$ cat src/rtl/gmii_rx_framer.sv
// GMII receive framer: strips preamble/SFD, optionally the FCS, checks CRC-32, length and rx_er,
// and forwards frame bytes as a byte-wide AXI-Stream with a bad-frame flag on tuser at tlast.
`timescale 1ns / 1ps

module gmii_rx_framer #(
    parameter int unsigned STRIP_FCS = 1,
    parameter int unsigned MIN_FRAME = 64,
    parameter int unsigned MAX_FRAME = 1522
) (
    input  logic        aclk,
    input  logic        aresetn,
    input  logic [7:0]  gmii_rxd,
    input  logic        gmii_rx_dv,
    input  logic        gmii_rx_er,
    output logic [7:0]  m_axis_tdata,
    output logic        m_axis_tvalid,
    output logic        m_axis_tlast,
    output logic        m_axis_tuser,
    output logic        rx_active,
    output logic [31:0] frame_good_cnt,
    output logic [31:0] frame_bad_cnt
);

    localparam int unsigned DEPTH     = (STRIP_FCS != 0) ? 5 : 1;
    localparam logic [15:0] LEN_DEPTH = 16'(DEPTH);
    localparam logic [15:0] LEN_BEAT  = (STRIP_FCS != 0) ? 16'd6 : 16'd1;
    localparam logic [15:0] LEN_MIN   = 16'(MIN_FRAME);
    localparam logic [15:0] LEN_MAX   = 16'(MAX_FRAME);
    localparam logic [31:0] CRC_RESIDUE = 32'hC704DD7B;

    typedef enum logic [1:0] {StIdle, StPre, StData, StDrop} state_e;

    state_e      state_q, state_d;
    logic [7:0]  rxd_q;
    logic        dv_q, er_q;
    logic [7:0]  pipe_q [DEPTH];
    logic [7:0]  pipe_d [DEPTH];
    logic [31:0] crc_q, crc_d;
    logic [15:0] len_q, len_d;
    logic        err_q, err_d;
    logic [7:0]  tdata_d;
    logic        tvalid_d, tlast_d, tuser_d;
    logic [31:0] good_d, bad_d;

    logic pre_stay, pre_sfd, pre_bad, cut, frame_bad;

    // Reflected CRC-32 (poly 0x04C11DB7 as 0xEDB88320), LSB of each byte first.
    function automatic logic [31:0] crc32_byte(input logic [31:0] crc, input logic [7:0] data);
        logic [31:0] c;
        c = crc;
        for (int i = 0; i < 8; i++) begin
            if (c[0] ^ data[i]) c = (c >> 1) ^ 32'hEDB88320;
            else                c = c >> 1;
        end
        return c;
    endfunction

    function automatic logic [31:0] bitrev32(input logic [31:0] v);
        logic [31:0] r;
        for (int i = 0; i < 32; i++) r[i] = v[31-i];
        return r;
    endfunction

    assign pre_sfd   = dv_q && !er_q && (rxd_q == 8'hD5);
    assign pre_stay  = dv_q && !er_q && (rxd_q == 8'h55);
    assign pre_bad   = dv_q && !pre_sfd && !pre_stay;
    assign cut       = dv_q && (len_q == LEN_MAX);
    // The residue constant is in MSB-first form; the register is kept reflected.
    assign frame_bad = err_q || (bitrev32(crc_q) != CRC_RESIDUE) || (len_q < LEN_MIN);

    always_ff @(posedge aclk or negedge aresetn) begin
        if (!aresetn) state_q <= StIdle;
        else          state_q <= state_d;
    end

    always_comb begin
        state_d = state_q;
        case (state_q)
            StIdle, StPre: begin
                if (pre_sfd)       state_d = StData;
                else if (pre_stay) state_d = StPre;
                else if (pre_bad)  state_d = StDrop;
                else               state_d = StIdle;
            end
            StData: begin
                if (!dv_q)    state_d = StIdle;
                else if (cut) state_d = StDrop;
            end
            StDrop: begin
                if (!dv_q) state_d = StIdle;
            end
            default: state_d = StIdle;
        endcase
    end

    always_comb begin
        rx_active = (state_q != StIdle);
        pipe_d    = pipe_q;
        crc_d     = crc_q;
        len_d     = len_q;
        err_d     = err_q;
        tdata_d   = 8'h00;
        tvalid_d  = 1'b0;
        tlast_d   = 1'b0;
        tuser_d   = 1'b0;
        good_d    = frame_good_cnt;
        bad_d     = frame_bad_cnt;
        case (state_q)
            StIdle, StPre: begin
                if (pre_sfd) begin
                    len_d = 16'd0;
                    crc_d = 32'hFFFFFFFF;
                    err_d = 1'b0;
                end else if (pre_bad) begin
                    bad_d = frame_bad_cnt + 32'd1;
                end
            end
            StData: begin
                if (!dv_q) begin
                    if (len_q >= LEN_BEAT) begin
                        tvalid_d = 1'b1;
                        tlast_d  = 1'b1;
                        tuser_d  = frame_bad;
                        tdata_d  = pipe_q[DEPTH-1];
                    end
                    if ((len_q >= LEN_BEAT) && !frame_bad) good_d = frame_good_cnt + 32'd1;
                    else                                   bad_d  = frame_bad_cnt + 32'd1;
                end else if (cut) begin
                    tvalid_d = 1'b1;
                    tlast_d  = 1'b1;
                    tuser_d  = 1'b1;
                    tdata_d  = pipe_q[DEPTH-1];
                    len_d    = LEN_MAX + 16'd1;
                    bad_d    = frame_bad_cnt + 32'd1;
                end else begin
                    crc_d     = crc32_byte(crc_q, rxd_q);
                    len_d     = len_q + 16'd1;
                    err_d     = err_q | er_q;
                    pipe_d[0] = rxd_q;
                    for (int unsigned i = 1; i < DEPTH; i++) pipe_d[i] = pipe_q[i-1];
                    if (len_q >= LEN_DEPTH) begin
                        tvalid_d = 1'b1;
                        tdata_d  = pipe_q[DEPTH-1];
                    end
                end
            end
            default: ;
        endcase
    end

    always_ff @(posedge aclk or negedge aresetn) begin
        if (!aresetn) begin
            rxd_q          <= 8'h00;
            dv_q           <= 1'b0;
            er_q           <= 1'b0;
            pipe_q         <= '{default: 8'h00};
            crc_q          <= 32'hFFFFFFFF;
            len_q          <= 16'd0;
            err_q          <= 1'b0;
            m_axis_tdata   <= 8'h00;
            m_axis_tvalid  <= 1'b0;
            m_axis_tlast   <= 1'b0;
            m_axis_tuser   <= 1'b0;
            frame_good_cnt <= 32'd0;
            frame_bad_cnt  <= 32'd0;
        end else begin
            rxd_q          <= gmii_rxd;
            dv_q           <= gmii_rx_dv;
            er_q           <= gmii_rx_er;
            pipe_q         <= pipe_d;
            crc_q          <= crc_d;
            len_q          <= len_d;
            err_q          <= err_d;
            m_axis_tdata   <= tdata_d;
            m_axis_tvalid  <= tvalid_d;
            m_axis_tlast   <= tlast_d;
            m_axis_tuser   <= tuser_d;
            frame_good_cnt <= good_d;
            frame_bad_cnt  <= bad_d;
        end
    end

endmodule

$ cat config.mk
export PLATFORM = ihp-sg13g2
export DESIGN_NAME = gmii_rx_framer
export DESIGN_NICKNAME = d
export VERILOG_FILES = /design/src/rtl/gmii_rx_framer.sv
export SDC_FILE = /design/constraint.sdc
export NUM_CORES = 1
export LEC_CHECK = 0
export BUFFER_PORTS_ARGS = -buffer_cell sg13g2_buf_4
export CAP_MARGIN = 10
export CORE_ASPECT_RATIO = 1.75
export CORE_MARGIN = 22
export CORE_UTILIZATION = 45
export DETAILED_ROUTE_END_ITERATION = 6
export PLACE_DENSITY_LB_ADDON = 0.08
export RECOVER_POWER = 100
export SLEW_MARGIN = 40
export SYNTH_ARGS = -nofsm -noshare
export SYNTH_HDL_FRONTEND = slang
export SYNTH_SLANG_ARGS = --single-unit
$ cat constraint.sdc
create_clock -name aclk -period 2.9 [get_ports aclk]
set_input_delay 0.87 -clock aclk [delete_from_list [all_inputs] [get_ports aclk]]
set_output_delay 0.87 -clock aclk [all_outputs]
set_load 0.005 [all_outputs]
# After elaboration in Yosys (flattened, before gate mapping)
# Index checks and enable logic that the tools add are counted.
classes:
  addsub: 3
  order_cmp: 3
  eq_ne: 15
  n_mux: 70
  n_bitwise: 19
  reduce_logical: 23
ops:
  columns: ["cell", "count"]
  rows:
  - ["2-to-1 mux 32 bit", 37]
  - ["one-hot mux 32 bit (2 select lines)", 2]
  - ["inverter 13 -> 14 bit", 8]
  - ["adder 32 x 1 -> 32 bit, second input constant", 2]
  - ["2-to-1 mux 16 bit", 3]
  - ["2-to-1 mux 8 bit", 5]
  - ["greater-or-equal comparator 16 x 3 -> 1 bit, second input constant", 2]
  - ["inequality test 32 bit, second input constant", 1]
  - ["one-hot mux 16 bit (2 select lines)", 1]
  - ["adder 16 x 1 -> 16 bit, second input constant", 1]
  - ["== test 16 x 11 -> 1 bit, second input constant", 1]
  - ["< comparator 16 x 7 -> 1 bit, second input constant", 1]
  - ["2-to-1 mux 1 bit", 14]
  - ["2-to-1 mux 2 bit", 6]
  - ["inequality test 2 bit, second input constant", 6]
  - ["AND reduction 3 bit", 3]
  - ["== test 8 x 7 -> 1 bit, second input constant", 1]
  - ["== test 8 bit, second input constant", 1]
  - ["XOR 1 bit", 8]
  - ["logical AND 1 bit", 7]
  - ["inequality test 3 bit, second input constant", 2]
  - ["one-hot mux 2 bit (3 select lines)", 1]
  - ["AND reduction 5 bit", 1]
  - ["== test 2 bit, second input constant", 2]
  - ["11 further kinds", 17]
totals:
  register_bits: 176
  inputBits: 12
  output_inout_bits: 76
  wordCells: 151

# Logic depth before layout (Yosys ltp)
# Gate-level depths: netlist (run 1).
logic_depth:
  depth_word: 40
  mapped_depth: 10
  ltp_nobuf: 6

# Least setup slack after synthesis (run 1)
# Ideal clock, no wire load.
synth_timing:
  path_kind: "register to register"
  startpoint: "register crc_q[0]"
  endpoint: "register crc_q[20]"
  arrival_time_ps: 1353
  t_required_ps: 2772
  slack_ps: 1419
  stages_incl_launch_ff: 7
  period_less_slack_ps: 1481
  cell_sequence: "dfrbpq_1 xnor2_1 xnor2_1 xnor2_1 xnor2_1 xor2_1 o21ai_1"
synth_between:
  elab_chain_cells: 38
  elab_cells_between_ends: 39
  classes_between: "mux (32); bitwise (7)"
synth_rtl:
  columns: ["element", "line", "rtl"]
  rows:
  - ["start, declared", "38", "logic [31:0] crc_q, crc_d;"]
  - ["start signal, assigned", "171", "crc_q <= crc_d;"]
  - ["XOR 1 bit (*)", "52", "if (c[0] ^ data[i]) c = (c >> 1) ^ 32'hEDB88320;"]
  - ["2-to-1 mux 32 bit (*)", "52", null]
  - ["2-to-1 mux 32 bit (*)", "128", "end else if (cut) begin"]
  - ["2-to-1 mux 32 bit (*)", "119", "if (!dv_q) begin"]
  - ["2-to-1 mux 32 bit (*)", "108", "case (state_q)"]
  - ["inverter 13 -> 14 bit (no line)", null, null]
  - ["2-to-1 mux 32 bit (*)", "52", null]
  - ["2-to-1 mux 32 bit (*)", "128", null]
  - ["[... 22 more ...]", null, null]
  - ["2-to-1 mux 32 bit (*)", "128", null]
  - ["2-to-1 mux 32 bit (*)", "119", null]
  - ["2-to-1 mux 32 bit (*)", "108", null]
  - ["inverter 13 -> 14 bit (no line)", null, null]
  - ["2-to-1 mux 32 bit (*)", "52", null]
  - ["2-to-1 mux 32 bit (*)", "128", null]
  - ["2-to-1 mux 32 bit (*)", "119", null]
  - ["one-hot mux 32 bit (2 select lines) (*)", "108", null]
# Every way passes the cells marked *; elsewhere a longest branch is shown, timed or not. The select of a mux whose other input is x is not followed.
# A chain may end at the register's enable or synchronous reset.

# Worst setup path after layout (run 1)
layout_timing:
  startpoint: "register crc_q[31]"
  endpoint: "register frame_good_cnt[7]"
layout_between:
  elab_chain_cells: 6
layout_rtl:
  columns: ["element", "line", "rtl"]
  rows:
  - ["inequality test 32 bit", "69", "assign frame_bad = err_q || (bitrev32(crc_q) != CRC_RESIDUE) || (len_q < LEN_MIN);"]
  - ["logical OR 1 bit (2 in series)", "69", null]
  - ["zero test 1 bit", "126", "if ((len_q >= LEN_BEAT) && !frame_bad) good_d = frame_good_cnt + 32'd1;"]
  - ["logical AND 1 bit", "126", null]
  - ["AND reduction 3 bit (no line)", null, null]
  - ["end signal, assigned", "178", "frame_good_cnt <= good_d;"]
  - ["end, declared", "20", "output logic [31:0] frame_good_cnt,"]
# Every way passes these cells.

==> results of run 1 <==
-- power groups by stage --
stage | combinational [mW] | clock (mW) | sequential, mW
final | 1.67 | 2.45 | 4.23
after global routing | 1.82 | 2.59 | 4.27
after CTS | 1.68 | 2.48 | 4.24
after detailed placement | 1.67 | 0 | 4.26
after global placement | 1.66 | 0 | 4.25
after floorplan | 1.24 | 0 | 4.16
-- cells by family after synthesis --
kind of cell           after synthesis  synth area share, %
AO/OA/AOI/OAI                       41                 2.67
XOR/XNOR                           147                 14.3
buffers and inverters               56                 2.91
flip-flops                         176                 57.9
multiplexers                        40                 4.88
AND/OR/NAND/NOR                    272                 17.3
-- worst reg2reg max path: cells and delay by family, from the launching register on --
| family | cells | stage delay, ns |
|---|---|---|
| simple gates | 5 | 1.25 |
| buf+inv | 2 | 0.46 |
| flops | 1 | 0.21 |
| xor+xnor | 1 | 0.13 |
-- through the flow --
step           setup WS, ns  total power [mW]  cell area (um2)  hold WS (ns)
5_1_grt               0.470              8.68            17900         0.275
3_3_place_gp          0.826              5.91            16300         0.262
3_5_place_dp          0.769              5.93            16300         0.267
4_1_cts               0.777              8.40            17900         0.247
6_report              0.720              8.34            17900         0.271
2_1_floorplan          1.42              5.40            14900         0.254
-- placed cells by master (no fill, tap or decap), types with 6 or more instances in the layout --
| cell type | instances |
|---|---|
| dfrbpq_1 | 176 |
| xnor2_1 | 98 |
| dlygate4sd2_1 | 85 |
| buf_1 | 77 |
| nand3_1 | 54 |
| xor2_1 | 49 |
| nand2_1 | 45 |
| mux2_1 | 40 |
| nand4_1 | 33 |
| nor3_1 | 33 |
| buf_8 | 33 |
| o21ai_1 | 30 |
| inv_1 | 30 |
| and2_1 | 26 |
| nor2_1 | 25 |
| nor4_1 | 23 |
| buf_16 | 16 |
| and4_1 | 10 |
| a21o_1 | 7 |
| nor2b_1 | 6 |
| and3_1 | 6 |
-- routing by layer --
layer / track usage, % / routed length, um / part of all wire (%) / up-vias
Metal5: 0 / 0 / 0 / -
Metal3: 10.2 / 11000 / 41 / 88
Metal1: - / - / - / 3015
Metal4: 0.105 / 482 / 1.8 / 0
Metal2: 19.2 / 15100 / 57 / 2700
-- state kept, by name (all words and copies together) (netlist names) --
signal and count:
m_axis_tuser 1, m_axis_tdata 8, frame_bad_cnt 32, m_axis_tlast 1
frame_good_cnt 32, er_q 1, pipe_q 40, err_q 1
crc_q 32, rxd_q 8, len_q 16, m_axis_tvalid 1
state_q 2, dv_q 1
-- synth_stat cells (6+ instances only) --
library cell / number / area share [%]
o21ai_1: 30 / 1.8
nor2b_1: 6 / 0.37
buf_2: 9 / 0.55
xnor2_1: 98 / 9.6
xor2_1: 49 / 4.8
and3_1: 6 / 0.51
nor4_1: 21 / 1.5
nand2_1: 45 / 2.2
mux2_1: 40 / 4.9
and2_1: 26 / 1.6
nand4_1: 33 / 2.4
inv_1: 14 / 0.51
nand3_1: 54 / 3.3
buf_1: 28 / 1.4
a21o_1: 7 / 0.60
nor2_1: 25 / 1.2
dfrbpq_1: 176 / 58
nor3_1: 32 / 2.0
and4_1: 10 / 0.98
-- how the worst min path moves through the flow --
stage / from / endpoint / depth (start not counted) / slack [ns]
2_1_floorplan: pipe_q[0]$_DFFE_PN0P_ / m_axis_tdata[0]$_DFF_PN0_ / 1 / 0.25
3_3_place_gp: pipe_q[4]$_DFFE_PN0P_ / m_axis_tdata[4]$_DFF_PN0_ / 1 / 0.26
3_5_place_dp: pipe_q[2]$_DFFE_PN0P_ / m_axis_tdata[2]$_DFF_PN0_ / 1 / 0.27
4_1_cts: pipe_q[7]$_DFFE_PN0P_ / m_axis_tdata[7]$_DFF_PN0_ / 1 / 0.25
5_1_grt: pipe_q[7]$_DFFE_PN0P_ / m_axis_tdata[7]$_DFF_PN0_ / 1 / 0.27
6_report: pipe_q[2]$_DFFE_PN0P_ / m_axis_tdata[2]$_DFF_PN0_ / 1 / 0.27
-- cell type report --
class	count	share of cell area, %
sequential	176	48.2
multi-input combinational	500	32.4
timing repair buffer	162	10.0
clock buffer	49	8.41
clock inverter	16	0.487
inverter	14	0.426
==> metrics.md, run 1 <==
| Metric | Value |
|---|---|
| Levels on crit path | 8 |
| Congestion Overflow GR | 0 |
| Util after Layout | 54.7% |
| Final setup violating endpoints | 0 |
| Tap Cells | 0 |
| Register share of total power | 50.6% |
| Clock sink total | 176 |
| Fin crit share | 75.2% |
| Tightest Hold Check Type | reg -> reg |
| Achievable frequency | 459 MHz |
| Final net count | 915 |
| Register Area | 8620 um2 |
| First-pass GRT wire length | 41.9 mm |
| Share of post-route cells with drive strength above 1 | 5.56% |
| Warnings from Yosys | 1 |
| Slowest stage delay, CP | 0.51 ns |
| Fin. max-slew vios | 0 |
| Synthesis-to-finish area growth | 20.1% |
| Crit path kind | reg -> reg |
| Failing checks | max-fanout violations |
| Register clock-pin slew on the reported worst setup and hold paths | 0.03 ns |
| Max-fanout violation count | 1 |
| Switching Share | 23.1% |
| Multi-input gate area | 5800 um2 |
| Total nets after synthesis | 744 |
| Top-Level Pins | 88 |
| # port buffers | 87 |
| CTS Hold Bufs | 0 |
| TritonRoute pass-1 iters | 4 |
| Cell at the slowest stage of the critical path | nor4_1 |
| CTS tree | done |
| Initial Utilization | 45.5% |
| Status | finished with violations |
| Initial antenna violation count | 0 |
| Sequential area share after synthesis | 57.9% |
| DP Cell Count | 852 |
| MaxCap Viol Count | 0 |
| Setup crit end | frame_good_cnt[7]$_DFFE_PN0P_ |
| Hold violation count in the final report | 0 |
| CP delay by family, top | simple AND/OR/NAND/NOR gates |
| Clock power frac | 29.3% |
| Flops & latches, synth | 176 |
| Slew HR | 76.3% |
| Diode count | 0 |
| Crit path from | crc_q[31]$_DFFE_PN1P_ |
| Synthesized area | 14900 um2 |
| RSZ-0062 raised after global routing | no |
| R2R cell count | 8 |
| CTS Root Buffer Type | buf_8 |
| GRT Overall Usage | 7.11% |
| Iteration-0 DRC Markers | 273 |
| Rows | 63 |
| Netlist cell types | 26 |
| WP data required | 3.14 ns |
| DP HPWL | 20.6 mm |
| CP max FO | 8 |
| Vias | 5803 |
| CP arrival | 2.42 ns |
| Predominant post-synthesis flop cell | dfrbpq_1 |
| Worst r2r src | crc_q[31]$_DFFE_PN1P_ |
| Buf/Inv on CP | 2 |
| Die area | 51600 um2 |
| PwrDens | 467 nW/um2 |
| Clk buf depth | 3 |
| DR WL/cell | 29.0 um |
| Syn_area_per_cell | 20.3 um2 |
| Die extent in y | 285 um |
| Vias in the first global route | 5990 |
| Die width | 181 um |
| Syn Inst Count | 732 |
| CP Launch Type | flip-flop |
| Int Pwr | 6.42 mW |
| Fin cells | 917 |
| Worst vdd ir | 7450 uV |
| Worst-Margin Slew | 0.595 ns |
| Routed wire length | 26.6 mm |
| Residual DRC count | 0 |
| Largest net degree at the start of global routing | 17 |
| Switching Power | 1.92 mW |
| Setup TNS | 0 ns |
| # fillers | 1754 |
| # resized after CTS | 0 |
| Routed Antenna Nets | 0 |
| GPL Wtd Cong | 0.543 |
| Clock latency on the worst-skew pair | 0.37 ns |
| Core Area | 32700 um2 |
| Worst reg-to-reg setup slack | 0.72 ns |
| Vias per cell | 6.33 |
| Reg-to-reg critical path endpoint | frame_good_cnt[7]$_DFFE_PN0P_ |
| Crit path cell chain | nor4_1, and4_1, nand4_1, nor4_1, buf_1, buf_1, nand4_1, xnor2_1 |
| Setup Skew | 0.00713 ns |
| Clock buffer count from CTS | 49 |
| Leak | 1030 nW |
| Final min period | 2.18 ns |
| Setup crit end kind | flip-flop |
| Comb power frac | 20.0% |
| Post-CTS setup buffer count | 0 |
| H-Tree Depth | 5 |
(Power assumes the default switching activity.)
==> run 2, diff against run 1 <==
- ABC_AREA: not set -> 1
- clock period: 2.9 -> 1.8 ns (I/O delays scaled with it)
==> run 2 against run 1 <==
Net effect: the flow finishes with violations (max-fanout violations, negative setup slack); via count up 24%; non-clock buffer count up 187; clock skew about the same; synthesized cell count up 20%; critical path depth up 6; cell count up 40%; worst setup slack worse by 0.81 ns; wire length up 18%; die area up 1.5%; sequential power up 65%.
==> metrics.md, run 2 <==
| Metric | Value |
|---|---|
| Final min period | 1.89 ns |
| Failing checks | max-fanout violations, negative setup slack |
| MaxCap Viol Count | 0 |
| DP HPWL | 24.3 mm |
| Area post-placement | 18200 um2 |
| Syn Inst Count | 882 |
| Clk buf depth | 3 |
| Core Area | 33400 um2 |
| Top-area cell type share of the netlist area | 56.9% |
| Initial Utilization | 45.3% |
| Post-synth top cells | dfrbpq_1, inv_1, nand2_1 |
| Status | finished with violations |
| Total nets after synthesis | 894 |
| Iteration-0 DRC Markers | 371 |
| Largest net degree at the start of global routing | 17 |
| Clock buffer count from CTS | 49 |
| DR WL/cell | 24.5 um |
| Hold_ws | 0.270 ns |
| Sequential area share after synthesis | 56.9% |
| Hold violation count in the final report | 0 |
| Netlist cell types | 29 |
| Syn_area_per_cell | 17.2 um2 |
| Cell accounting for the most synthesized area | dfrbpq_1 |
| # port buffers | 87 |
| Die area | 52400 um2 |
| Top-Level Pins | 88 |
| Count leader, synth | dfrbpq_1 |
| Rows | 64 |
| Worst-Margin Slew | 0.324 ns |
| CP max FO | 3 |
| Crit path cell chain | inv_1, nand2_1, nor2_2, nand2_2, nor3_2, nand3_1, nor3_2, nand4_1, nor3_2, nand4_1, nor3_2, buf_2, a21oi_2, nor2_1 |
| CP Launch Type | flip-flop |
| Worst setup margin | -0.0886 ns |
| Tightest Hold Check Type | reg -> reg |
| Commonest non-fill, non-tap cell in the layout | buf_1 |
| GRT Overall Usage | 8.15% |
| Die width | 183 um |
| Slew HR | 87.1% |
| CTS Hold Bufs | 0 |
| Fin cells | 1280 |
| Slowest stage delay, CP | 0.20 ns |
| Final setup violating endpoints | 19 |
| WP data required | 2.05 ns |
| Fin crit share | 105% |
| CP most frequent cell | nor3_2 |
| Flops & latches, synth | 176 |
| Commonest non-fill, non-tap cells in the layout | buf_1, dfrbpq_1, inv_1 |
| Congestion Overflow GR | 0 |
| RSZ-0062 raised after global routing | yes |
| Setup crit end kind | flip-flop |
| Routed wire length | 31.4 mm |
| CTS Root Buffer Type | buf_8 |
| Register clock-pin slew on the reported worst setup and hold paths | 0.03 ns |
| Tap Cells | 0 |
| Routed Antenna Nets | 0 |
| DP Cell Count | 1193 |
| CTS tree | done |
| Achievable frequency | 529 MHz |
| H-Tree Depth | 5 |
| First-pass GRT wire length | 48.0 mm |
| Residual DRC count | 0 |
| Max-fanout violation count | 1 |
| Reg with most FFs | pipe_q |
| Diode count | 0 |
| Warnings from Yosys | 1 |
| Predominant post-synthesis flop cell | dfrbpq_1 |
| TritonRoute pass-1 iters | 4 |
| CP arrival | 2.14 ns |
| Leak | 950 nW |
| Share of post-route cells with drive strength above 1 | 13.2% |
| Max reg flops | 40 |
| Cell at the slowest stage of the critical path | dfrbpq_1 |
| Final net count | 1278 |
| Clock sink total | 176 |
| Clock latency on the worst-skew pair | 0.37 ns |
| # fillers | 1773 |
| GPL Wtd Cong | 0.547 |
| Vias | 7187 |
| Synthesis-to-finish area growth | 32.6% |
| Die extent in y | 287 um |
| Synthesized area | 15200 um2 |
| Initial antenna violation count | 0 |
| Setup Skew | 0.00693 ns |
| Finished Cell Area | 20100 um2 |
| Vias in the first global route | 7080 |
| Synth area leaders | dfrbpq_1, xnor2_1, nand2_1 |
| PwrDens | 727 nW/um2 |
| Fin. max-slew vios | 0 |
| Vias per cell | 5.61 |
| Crit path kind | reg -> reg |
| Worst vdd ir | 13200 uV |
[run 2: metrics by stage]
stage          power, mW  setup slack (ns)  utilization (%)  setup TNS (ns)
3_5_place_dp        10.7            -0.176             54.4           -1.15
4_1_cts             14.7           -0.0178             59.7         -0.0571
6_report            14.6           -0.0886             60.1          -0.967
2_1_floorplan       9.20           -0.0319                -         -0.0848
3_3_place_gp        10.6            -0.174             54.4          -0.903
5_1_grt             15.3            -0.263             60.1           -5.67
[run 2: cells by family (layout without fill, tap and decap cells)]
family	after synthesis	count (layout)	share of synthesized area [%]
simple gates	340	340	19.0
flops	176	176	56.9
buf+inv	129	527	4.92
compound gates	113	113	6.87
xor+xnor	104	104	9.95
mux	20	20	2.39
[run 2: repair_timing]
action / in CTS / in global routing
endpoints found under the setup margin: 23 / 43
gates resized for setup: 16 / 61
gates cloned: 0 / 0
setup buffers: 13 / 20
pin swaps: 7 / 37
hold endpoints to repair: 0 / 0
[run 2: per-layer routing]
metal | part of all wire, % | wire (um) | track usage [%] | up-vias
Metal5 | 0.0032 | 1 | 0 | -
Metal4 | 5.5 | 1720 | 0.626 | 2
Metal3 | 37 | 11500 | 10.5 | 177
Metal2 | 58 | 18200 | 23.2 | 3230
Metal1 | - | - | - | 3778
[run 2: layout make-up]
class	count	area, um2	area share, %
timing repair buffer	349	3210	16.0
clock buffer	49	1500	7.48
inverter	113	646	3.21
clock inverter	16	87.1	0.433
sequential	176	8640	43.0
multi-input combinational	577	6020	29.9
[run 2: path summary, 6_finish.rpt]
| check | from | to | slack [ns] | cells past startpoint |
|---|---|---|---|---|
| max | crc_q[17]$_DFFE_PN1P_ | frame_good_cnt[26]$_DFFE_PN0P_ | -0.09 | 14 |
| min in group asynchronous | aresetn | pipe_q[21]$_DFFE_PN0P_ | 0.71 | 2 |
| max reg2reg | crc_q[17]$_DFFE_PN1P_ | frame_good_cnt[26]$_DFFE_PN0P_ | -0.09 | 14 |
| min reg2reg | pipe_q[3]$_DFFE_PN0P_ | m_axis_tdata[3]$_DFF_PN0_ | 0.27 | 1 |
| min | pipe_q[3]$_DFFE_PN0P_ | m_axis_tdata[3]$_DFF_PN0_ | 0.27 | 1 |
| max in group asynchronous | aresetn | m_axis_tdata[0]$_DFF_PN0_ | 0.45 | 4 |
[run 2: critical path: cells and delay by family (launching register included)]
family / cells / cell delay [ns]
AND/OR/NAND/NOR: 11 / 1.33
buffers and inverters: 2 / 0.18
flip-flops: 1 / 0.20
AO/OA/AOI/OAI: 1 / 0.06
[run 2: power breakdown]
part           internal (mW)  total, mW  switching [mW]
combinational           1.62       3.69            2.07
clock                   2.66       3.95            1.28
sequential              6.66       6.98           0.318
total                   10.9       14.6            3.67
==> run 3, diff against run 2 <==
--- a/constraint.sdc
+++ b/constraint.sdc
@@ -3,2 +3,2 @@
 set_output_delay 0.54 -clock aclk [all_outputs]
-set_load 0.005 [all_outputs]
+set_load 0.02 [all_outputs]
==> run 3 against run 2 <==
Net effect: the run still ends with max-fanout violations, negative setup slack unresolved; flip-flop and latch count stayed put; worst setup slack better by 0.010 ns; power is 1.9% higher; maximum frequency is 0.56% higher; worst hold slack better by 0.0032 ns; cell area is 1.7% higher; cell count is 2.7% higher; combinational power is 8.7% higher; wire length is 2.7% higher; sequential power hardly changed; utilization is 1.0 points higher; via count is 1.2% higher; critical endpoint is now frame_good_cnt[21]$_DFFE_PN0P_.
==> metrics.md, run 3 (synthesis gave the netlist of run 2 again) <==
| Metric | Value |
|---|---|
| Vias in the first global route | 7133 |
| CP most frequent cell | buf_1 |
| WP data required | 2.04 ns |
| Vias | 7275 |
| Initial antenna violation count | 0 |
| PwrDens | 729 nW/um2 |
| Routed Antenna Nets | 0 |
| Reg with most FFs | pipe_q |
| Die area | 52400 um2 |
| CP max FO | 3 |
| Clock latency on the worst-skew pair | 0.37 ns |
| Worst-Margin Slew | 0.431 ns |
| H-Tree Depth | 5 |
| CTS Root Buffer Type | buf_8 |
| GRT Overall Usage | 8.32% |
| Detailed-routing wirelength on Metal2 | 19.0 mm |
| Worst r2r src | crc_q[9]$_DFFE_PN1P_ |
| DP Cell Count | 1188 |
| Final min period | 1.88 ns |
| Worst reg-to-reg setup slack | -0.08 ns |
| Register Area | 8660 um2 |
| Synthesis-to-finish area growth | 34.8% |
| Vias per cell | 5.53 |
| Commonest non-fill, non-tap cells in the layout | buf_1, dfrbpq_1, inv_1 |
| # port buffers | 87 |
| First-pass GRT wire length | 48.8 mm |
| Status | finished with violations |
| Top-Level Pins | 88 |
| Highest Signal Layer | Metal4 |
| CTS tree | done |
| Clock sink total | 176 |
| # fillers | 1788 |
| Fin cells | 1315 |
| Max-fanout violation count | 1 |
| DR WL/cell | 24.5 um |
| Reg-to-reg critical path endpoint | frame_good_cnt[21]$_DFFE_PN0P_ |
| Worst vdd ir | 37200 uV |
| Crit path from | crc_q[9]$_DFFE_PN1P_ |
| Tap Cells | 0 |
| Initial Utilization | 45.3% |
| Metal4 routed WL | 1.52 mm |
| CP arrival | 2.12 ns |
| Crit path kind | reg -> reg |
| DP HPWL | 25.0 mm |
| CP Launch Type | flip-flop |
| Setup slack at placement | -0.148 ns |
| Fin. max-slew vios | 0 |
| Share of post-route cells with drive strength above 1 | 19.9% |
| Register clock-pin slew on the reported worst setup and hold paths | 0.03 ns |
| Multi-input gate area | 6010 um2 |
| Largest net degree at the start of global routing | 17 |
| Routed wire length | 32.2 mm |
| Iteration-0 DRC Markers | 383 |
| Slew HR | 82.8% |
| WL Metal3 | 11.7 mm |
| Setup crit end | frame_good_cnt[21]$_DFFE_PN0P_ |
| Commonest non-fill, non-tap cell in the layout | buf_1 |
| Clock buffer count from CTS | 49 |
| Residual DRC count | 0 |
| Crit path cell chain | nand2_1, nor2_2, nand2_2, buf_1, nor2_1, nand2_2, nor2_2, nand4_1, nor3_2, nand4_1, nor3_2, buf_1, buf_1, buf_1, buf_1, nor2_1, nor2_1 |
| Tightest Hold Check Type | reg -> reg |
| Failing checks | max-fanout violations, negative setup slack |
| Leak | 938 nW |
| Cell at the slowest stage of the critical path | dfrbpq_1 |
| R2R cell count | 17 |
| Final net count | 1313 |
| Fin crit share | 104% |
| Core Area | 33400 um2 |
| Die width | 183 um |
| Setup crit end kind | flip-flop |
| Diode count | 0 |
| Rows | 64 |
| Hold violation count in the final report | 0 |
| RSZ-0062 raised after global routing | yes |
| Clk buf depth | 3 |
| Setup Skew | 0.00519 ns |
| Achievable frequency | 532 MHz |
| Congestion Overflow GR | 0 |
| Final setup violating endpoints | 9 |
| GPL Wtd Cong | 0.534 |
| Max reg flops | 40 |
| Worst setup margin | -0.0781 ns |
| Slowest stage delay, CP | 0.18 ns |
| MaxCap Viol Count | 0 |
| TritonRoute pass-1 iters | 4 |
| Die extent in y | 287 um |
[run 3: changes by cell type in the layout (fill, tap and decap cells not counted), moves of 3 or more]
cell	delta
buf_4	+72
dlygate4sd2_1	-71
buf_1	+22
dfrbpq_1	-11
dfrbpq_2	+11
buf_2	+9
buf_8	+3
[run 3: layout make-up]
class	count	share of cell area, %
clock buffer	49	7.36
inverter	113	3.17
clock inverter	16	0.426
sequential	176	42.4
multi-input combinational	577	29.4
timing repair buffer	384	17.3
[run 3: worst min path at each step]
stage                                endpoint                   from  slack, ns  cells after the start
global route        m_axis_tdata[3]$_DFF_PN0_  pipe_q[3]$_DFFE_PN0P_       0.28                      1
detailed placement  m_axis_tdata[2]$_DFF_PN0_  pipe_q[2]$_DFFE_PN0P_       0.27                      1
floorplan           m_axis_tdata[0]$_DFF_PN0_  pipe_q[0]$_DFFE_PN0P_       0.26                      1
CTS                        rxd_q[6]$_DFF_PN0_            gmii_rxd[6]       0.23                      1
finish              m_axis_tdata[2]$_DFF_PN0_  pipe_q[2]$_DFFE_PN0P_       0.27                      1
global placement    m_axis_tdata[1]$_DFF_PN0_  pipe_q[1]$_DFFE_PN0P_       0.26                      1
[run 3: power breakdown]
group          total (mW)  internal (mW)  switching, mW
Clock                3.93           2.66           1.27
Sequential           6.96           6.67          0.287
Combinational        4.01           1.73           2.28
[run 3: timing repair]
action	4_1_cts	5_1_grt
hold buffers	0	0
resized for setup	23	47
setup buffers	44	24
setup endpoints to repair	14	41
pin swaps	25	28
[run 3: routing by layer]
metal | track usage, % | up-vias
Metal5 | 0 | -
Metal4 | 0.313 | 0
Metal3 | 10.6 | 180
Metal2 | 24.1 | 3253
Metal1 | - | 3842
[run 3: worst max-delay path: cells and delay by family, from the launching register on]
family	cells	cell delay, ns
simple gates	12	1.17
buf+inv	5	0.42
flops	1	0.18
[run 3: metrics by stage]
stage | hold slack, ns | TNS (ns) | cell area (um2) | power [mW] | utilization (%)
after detailed placement | 0.266 | -0.616 | 18200 | 10.9 | 54.4
after global routing | 0.283 | -3.34 | 20400 | 15.6 | 61.1
final | 0.273 | -0.254 | 20400 | 14.9 | 61.1
after floorplan | 0.258 | -0.233 | 15200 | 9.30 | -
after CTS | 0.234 | -0.0199 | 20200 | 14.9 | 60.4
after global placement | 0.263 | -0.402 | 18200 | 10.9 | 54.4
